`src/rtl/apb_bridge_pkg6.sv`:
```
// Shared types and helpers for the valid/ready to APB request bridge.
package apb_bridge_pkg6;

  localparam int SEL_BITS = 4;
  localparam int NUM_SEL  = 16;

  typedef enum logic [1:0] {
    IDLE   = 2'd0,
    SETUP  = 2'd1,
    ACCESS = 2'd2,
    RESP   = 2'd3
  } apb_br_state_e;

  function automatic logic [NUM_SEL-1:0] decode_psel(input logic [SEL_BITS-1:0] index);
    decode_psel = NUM_SEL'(1) << index;
  endfunction

endpackage

```
`src/rtl/apb_wait_timer6.sv`:
```
// Counts ACCESS cycles with pready6 low; expired flags the cycle the count hits the limit.
module apb_wait_timer6 #(
  parameter int TIMEOUT_CYCLES = 256
) (
  input  logic pclock6,
  input  logic preset6,
  input  logic clear,
  input  logic en,
  output logic expired
);

  generate
    if (TIMEOUT_CYCLES == 0) begin : g_off
      assign expired = 1'b0;
    end else begin : g_on
      localparam int CW = $clog2(TIMEOUT_CYCLES + 1);
      localparam logic [CW-1:0] LIMIT = CW'(TIMEOUT_CYCLES);

      logic [CW-1:0] count_q, count_d, count_now;

      // count_now includes the current stalled cycle, so the abort lands on
      // exactly the TIMEOUT_CYCLES-th low cycle and a ready in that cycle wins.
      always_comb begin
        count_now = count_q + CW'(en);
        count_d   = clear ? '0 : count_now;
      end

      assign expired = en && (count_now == LIMIT);

      always_ff @(posedge pclock6 or negedge preset6) begin
        if (!preset6) count_q <= '0;
        else          count_q <= count_d;
      end
    end
  endgenerate

endmodule

```
`src/rtl/apb_req_bridge6.sv`:
```
// Single-outstanding valid/ready request to APB transfer bridge with slave decode and wait timeout.
module apb_req_bridge6
  import apb_bridge_pkg6::*;
#(
  parameter int PADDR_WIDTH6   = 32,
  parameter int PWDATA_WIDTH6  = 32,
  parameter int PRDATA_WIDTH6  = 32,
  parameter int NUM_SLAVES     = 16,
  parameter int SEL_LSB        = 12,
  parameter int TIMEOUT_CYCLES = 256
) (
  input  logic                     pclock6,
  input  logic                     preset6,
  input  logic                     req_valid,
  output logic                     req_ready,
  input  logic [PADDR_WIDTH6-1:0]  req_addr,
  input  logic                     req_write,
  input  logic [PWDATA_WIDTH6-1:0] req_wdata,
  output logic                     rsp_valid,
  input  logic                     rsp_ready,
  output logic [PRDATA_WIDTH6-1:0] rsp_rdata,
  output logic                     rsp_slverr,
  output logic                     rsp_timeout,
  output logic [PADDR_WIDTH6-1:0]  paddr6,
  output logic                     prwd6,
  output logic [PWDATA_WIDTH6-1:0] pwdata6,
  output logic [NUM_SEL-1:0]       psel6,
  output logic                     penable6,
  input  logic                     pready6,
  input  logic [PRDATA_WIDTH6-1:0] prdata6,
  input  logic                     pslverr6
);

  apb_br_state_e state_q, state_d;

  logic [PADDR_WIDTH6-1:0]  paddr_q, paddr_d;
  logic                     prwd_q, prwd_d;
  logic [PWDATA_WIDTH6-1:0] pwdata_q, pwdata_d;
  logic                     rsp_valid_q, rsp_valid_d;
  logic [PRDATA_WIDTH6-1:0] rsp_rdata_q, rsp_rdata_d;
  logic                     rsp_slverr_q, rsp_slverr_d;
  logic                     rsp_timeout_q, rsp_timeout_d;

  logic [SEL_BITS-1:0] req_idx, cur_idx;
  logic                dec_err;
  logic                tmo_en, tmo_clear, tmo_expired;

  assign req_idx = req_addr[SEL_LSB +: SEL_BITS];
  assign cur_idx = paddr_q[SEL_LSB +: SEL_BITS];
  assign dec_err = ({1'b0, req_idx} >= 5'(NUM_SLAVES));

  assign tmo_en    = (state_q == ACCESS) && !pready6;
  assign tmo_clear = (state_d != ACCESS);

  apb_wait_timer6 #(
    .TIMEOUT_CYCLES (TIMEOUT_CYCLES)
  ) u_timer (
    .pclock6 (pclock6),
    .preset6 (preset6),
    .clear   (tmo_clear),
    .en      (tmo_en),
    .expired (tmo_expired)
  );

  always_comb begin
    state_d       = state_q;
    paddr_d       = paddr_q;
    prwd_d        = prwd_q;
    pwdata_d      = pwdata_q;
    rsp_valid_d   = rsp_valid_q;
    rsp_rdata_d   = rsp_rdata_q;
    rsp_slverr_d  = rsp_slverr_q;
    rsp_timeout_d = rsp_timeout_q;

    case (state_q)
      IDLE: begin
        if (req_valid) begin
          paddr_d  = req_addr;
          prwd_d   = req_write;
          pwdata_d = req_write ? req_wdata : '0;
          // Unpopulated slot: answer with an error without touching the bus.
          if (dec_err) begin
            state_d       = RESP;
            rsp_valid_d   = 1'b1;
            rsp_rdata_d   = '0;
            rsp_slverr_d  = 1'b1;
            rsp_timeout_d = 1'b0;
          end else begin
            state_d = SETUP;
          end
        end
      end
      SETUP: state_d = ACCESS;
      ACCESS: begin
        if (pready6) begin
          state_d       = RESP;
          rsp_valid_d   = 1'b1;
          rsp_slverr_d  = pslverr6;
          rsp_rdata_d   = (!prwd_q && !pslverr6) ? prdata6 : '0;
          rsp_timeout_d = 1'b0;
        end else if (tmo_expired) begin
          state_d       = RESP;
          rsp_valid_d   = 1'b1;
          rsp_slverr_d  = 1'b1;
          rsp_rdata_d   = '0;
          rsp_timeout_d = 1'b1;
        end
      end
      RESP: begin
        if (rsp_ready) begin
          state_d     = IDLE;
          rsp_valid_d = 1'b0;
        end
      end
      default: state_d = IDLE;
    endcase
  end

  always_ff @(posedge pclock6 or negedge preset6) begin
    if (!preset6) begin
      state_q       <= IDLE;
      paddr_q       <= '0;
      prwd_q        <= 1'b0;
      pwdata_q      <= '0;
      rsp_valid_q   <= 1'b0;
      rsp_rdata_q   <= '0;
      rsp_slverr_q  <= 1'b0;
      rsp_timeout_q <= 1'b0;
    end else begin
      state_q       <= state_d;
      paddr_q       <= paddr_d;
      prwd_q        <= prwd_d;
      pwdata_q      <= pwdata_d;
      rsp_valid_q   <= rsp_valid_d;
      rsp_rdata_q   <= rsp_rdata_d;
      rsp_slverr_q  <= rsp_slverr_d;
      rsp_timeout_q <= rsp_timeout_d;
    end
  end

  // Bus controls decode straight from the state flop so reset drops them at once.
  assign psel6       = ((state_q == SETUP) || (state_q == ACCESS)) ? decode_psel(cur_idx) : '0;
  assign penable6    = (state_q == ACCESS);
  assign req_ready   = (state_q == IDLE);
  assign paddr6      = paddr_q;
  assign prwd6       = prwd_q;
  assign pwdata6     = pwdata_q;
  assign rsp_valid   = rsp_valid_q;
  assign rsp_rdata   = rsp_rdata_q;
  assign rsp_slverr  = rsp_slverr_q;
  assign rsp_timeout = rsp_timeout_q;

endmodule

```
`config.mk`:
```
export PLATFORM = ihp-sg13g2
export DESIGN_NAME = apb_req_bridge6
export DESIGN_NICKNAME = d
export VERILOG_FILES = /design/src/rtl/apb_bridge_pkg6.sv /design/src/rtl/apb_wait_timer6.sv /design/src/rtl/apb_req_bridge6.sv
export SDC_FILE = /design/constraint.sdc
export NUM_CORES = 1
export LEC_CHECK = 0
export ABC_AREA = 1
export BUFFER_PORTS_ARGS = -buffer_cell sg13g2_buf_2
export CELL_PAD_IN_SITES_DETAIL_PLACEMENT = 1
export CELL_PAD_IN_SITES_GLOBAL_PLACEMENT = 1
export CORE_MARGIN = 24
export CORE_UTILIZATION = 34
export DETAILED_ROUTE_END_ITERATION = 8
export GPL_TIMING_DRIVEN = 0
export PLACE_DENSITY_LB_ADDON = 0.1
export REMOVE_ABC_BUFFERS = 1
export SETUP_SLACK_MARGIN = 0.3
export SLEW_MARGIN = 20
export SYNTH_ARGS = -nofsm -noshare
export SYNTH_HDL_FRONTEND = slang
export SYNTH_SLANG_ARGS = --single-unit
```
`constraint.sdc`:
```
create_clock -name pclock6 -period 1.7 [get_ports pclock6]
set_clock_uncertainty 0.2 [all_clocks]
set_input_delay 0 -clock pclock6 [delete_from_list [all_inputs] [get_ports pclock6]]
set_output_delay 0 -clock pclock6 [all_outputs]
set_load 0.03 [all_outputs]
```
==> impl_metrics.sql <==
INSERT INTO impl_metrics (metric_group, metric, value, unit) VALUES
('yosys', 'yosysUniqueCellTypes', '24', ''),
('cts', 'tritoncts.num_buffers', '17', ''),
('place', 'dp_slack', '-583', 'ps'),
('critical_path', 'cp_slowest_stage_delay', '200', 'ps'),
('sta', 'pins_over_their_fanout_limit', '1', ''),
('cts', 'clock_sinks', '111', ''),
('critical_path', 'reg2reg_setup_slack', '-250', 'ps'),
('power', 'net-switching-power', '3.36', 'mW'),
('critical_path', 'timing.critical_path.max_delay_family', 'simple AND/OR/NAND/NOR gates', ''),
('global_routing', 'grt_usage', '0.0872', ''),
('yosys', 'dominant_combinational_cell_family_by_area_after_synthesis', 'simple AND/OR/NAND/NOR gates', ''),
('yosys', 'syn-mean-instance-area', '19.0', 'µm²'),
('critical_path', 'startpoint_type', 'flop', ''),
('worst_hold_path', 'worst_hold_path.endpoint', 'u_timer.g_on.count_q[4]', ''),
('route', 'wirelength', '28000', 'µm'),
('sta', 'setup_viol', '46', ''),
('critical_path', 'r2r_start', 'state_q[0]', ''),
('layout', 'final_layout_size_suffix_gt1_frac', '0.386', ''),
('place', 'dp.cells', '700', ''),
('power', 'design_power_total', '11.5', 'mW'),
('layout', 'filler_cell_count', '1504', ''),
('power', 'internal-power', '8.15', 'mW'),
('die', 'die_area', '0.0423', 'mm²'),
('outcome', 'violations', 'negative hold slack, max-fanout violations, negative setup slack', ''),
('die', 'top_level_ports', '221', ''),
('route', 'via_count', '4694', ''),
('sta', 'hold_violations', '1', ''),
('yosys', 'count_of_synthesis_stage_warnings_from_yosys', '1', ''),
('sta', 'fin_crit', '1950', 'ps'),
('yosys', 'post_synth_mux_area_share', '0.0623', ''),
('power', 'switching_power_as_a_share_of_total_power', '0.292', ''),
('critical_path', 'worstPathBufferInverterCount', '9', ''),
('critical_path', 'worstPathArrival', '1930', 'ps'),
('yosys', 'synth_simple_gate_area_share', '0.147', ''),
('critical_path', 'worstRegToRegCells', '16', ''),
('layout', 'multi_input_area', '0.00280', 'mm²'),
('layout', 'final-instance-count-excl-fill', '883', ''),
('place', 'place_congestion', '0.594', ''),
('power', 'power.combinational.fraction', '0.372', ''),
('power', 'max-vdd-ir-drop', '13.7', 'mV'),
('worst_hold_path', 'min_path_type', 'in2reg', ''),
('cts', 'clock-root-buffer', 'sg13g2_buf_8', ''),
('sta', 'worst_hold_slack', '-25.1', 'ps'),
('die', 'placeableCoreArea', '0.0244', 'mm²'),
('critical_path', 'worst_ep_required_time', '1680', 'ps'),
('die', 'tapcell.inserted', '0', ''),
('worst_hold_path', 'worst_hold_startpoint', 'pready6', ''),
('cts', 'cts-hold-fix-buffers', '108', ''),
('cts', 'clock_path_buffers', '2', ''),
('global_routing', 'globalRoute.totalOverflow', '0', ''),
('flow_run', 'drv.max_cap_violation_count', '0', ''),
('layout', 'leading_cell_type_in_the_layout_fill_and_taps_excluded', 'sg13g2_buf_2', ''),
('layout', 'layout-area-overhead-vs-synth', '75.2', '%'),
('yosys', 'ys_seq_area_frac', '0.644', ''),
('critical_path', 'critPathCaptureType', 'flop', ''),
('yosys', 'share_of_the_synthesized_area_in_compound_gates_ao_oa_aoi_oai', '0.0795', ''),
('die', 'initial_util', '0.346', ''),
('sta', 'slew_headroom', '0.898', ''),
('yosys', 'synth_xor_area_frac', '0.0103', ''),
('sta', 'setup_ws', '-249', 'ps'),
('critical_path', 'crit_chain', 'inv_4 > nand2_2 > nor3_2 > nand4_1 > nor3_2 > nand4_1 > buf_1 > buf_1 > buf_1 > buf_1 > buf_1 > buf_1 > buf_1 > buf_2 > nand2b_1 > nor2b_1', ''),
('outcome', 'status', 'finished with violations', ''),
('cts', 'clk_latency', '300', 'ps'),
('route', 'ant_nets', '0', ''),
('critical_path', 'timing.critical_path.slowest_stage_cell', 'sg13g2_nand4_1', ''),
('layout', 'most-common-layout-cells', 'sg13g2_buf_2, sg13g2_dfrbpq_1, sg13g2_dlygate4sd3_1, sg13g2_nand2_1, sg13g2_o21ai_1', ''),
('die', 'die_height', '206', 'µm'),
('layout', 'fin_nets', '987', ''),
('sta', 'worst_margin_slew', '255', 'ps'),
('layout', 'sequential_cell_area', '0.00544', 'mm²'),
('critical_path', 'cpMostUsedCell', 'sg13g2_buf_1', '');
==> synthesized netlist by cell type, drive strengths merged <==
library cell    n  area, µm²
or2             1       9.07
and2            1       9.07
xnor2           2       29.0
nand3           1       9.07
mux2           29        526
buf            25        232
xor2            4       58.1
nor4           16        174
nand4           2       21.8
inv            45        250
dfrbpq        111       5440
nor2b          12        109
a21oi           6       54.4
nor2            7       50.8
nand2b          2       18.1
nor3            3       41.7
o21ai          68        617
nand2         109        795
==> cell families (layout without fill, tap and decap cells) <==
| kind of cell | count (synthesis) | count (layout) |
|---|---|---|
| and+or+nand+nor | 154 | 154 |
| AOI/OAI and AO/OA | 74 | 74 |
| buffers and inverters | 70 | 509 |
| xor gates and xnor gates | 6 | 6 |
| muxes | 29 | 29 |
| DFF | 111 | 111 |
==> worst register-to-register path: cells and delay by family (launching register included) <==
family / cells / stage delay, ps
simple gates: 7 / 800
buf+inv: 9 / 650
flops: 1 / 190
==> power groups by stage <==
stage | logic [mW] | registers [mW] | clock network (mW)
after detailed placement | 3.00 | 5.08 | 0
after CTS | 3.99 | 5.06 | 2.19
after global routing | 4.55 | 5.15 | 2.27
after floorplan | 0.929 | 5.83 | 0
after global placement | 2.89 | 5.09 | 0
final | 4.28 | 5.08 | 2.15
==> state kept, by name, indices dropped and copies added, names as in the netlist, 2 cells and up <==
signal,flops
paddr6,32
pwdata6,32
rsp_rdata,32
state_q,2
u_timer.g_on.count_q,9
==> final cells by class <==
cell class	instances	area share
multi-input cells	263	0.190
clock inverters	1	0.000368
flip-flops and latches	111	0.368
inverters	45	0.0177
clock buffers	17	0.0507
repair buffers	446	0.374
==> metrics by stage <==
step | setup TNS [ps] | instance area, µm² | hold slack, ps | util
floorplan | -97460 | 8210 | -103 | -
global placement | -189880 | 10200 | -25.5 | 0.418
detailed placement | -28080 | 10600 | -20.4 | 0.436
CTS | -3220 | 14400 | -49.4 | 0.592
global route | -11650 | 14800 | -1.58 | 0.606
finish | -6950 | 14800 | -25.1 | 0.606
==> layer usage <==
| metal | vias to the layer above | wire (µm) | share of wire | GRT usage |
|---|---|---|---|---|
| Metal1 | 2415 | - | - | - |
| Metal2 | 2239 | 16500 | 0.59 | 0.238 |
| Metal3 | 40 | 11000 | 0.39 | 0.122 |
| Metal4 | 0 | 509 | 0.018 | 0.00178 |
| Metal5 | - | 0 | 0 | 0 |
==> worst max-delay path by stage <==
| stage | start | end | slack, ps | cells past startpoint |
|---|---|---|---|---|
| 2_1_floorplan | state_q[0] | pwdata6[0] | -1280 | 5 |
| 3_3_place_gp | state_q[0] | pwdata6[12] | -2370 | 5 |
| 3_5_place_dp | state_q[1] | u_timer.g_on.count_q[4] | -580 | 12 |
| 4_1_cts | state_q[0] | u_timer.g_on.count_q[8] | -160 | 16 |
| 5_1_grt | state_q[0] | u_timer.g_on.count_q[8] | -380 | 16 |
| 6_report | state_q[0] | u_timer.g_on.count_q[8] | -250 | 16 |
==> repair_timing <==
| action | 4_1_cts | 5_1_grt |
|---|---|---|
| endpoints found under the hold margin | 113 | 1 |
| pin swaps | 30 | 14 |
| gates resized for setup | 118 | 49 |
| endpoints found under the setup margin | 120 | 111 |
| setup buffers | 47 | 10 |
Note: power is estimated with default switching activity, not from simulation.
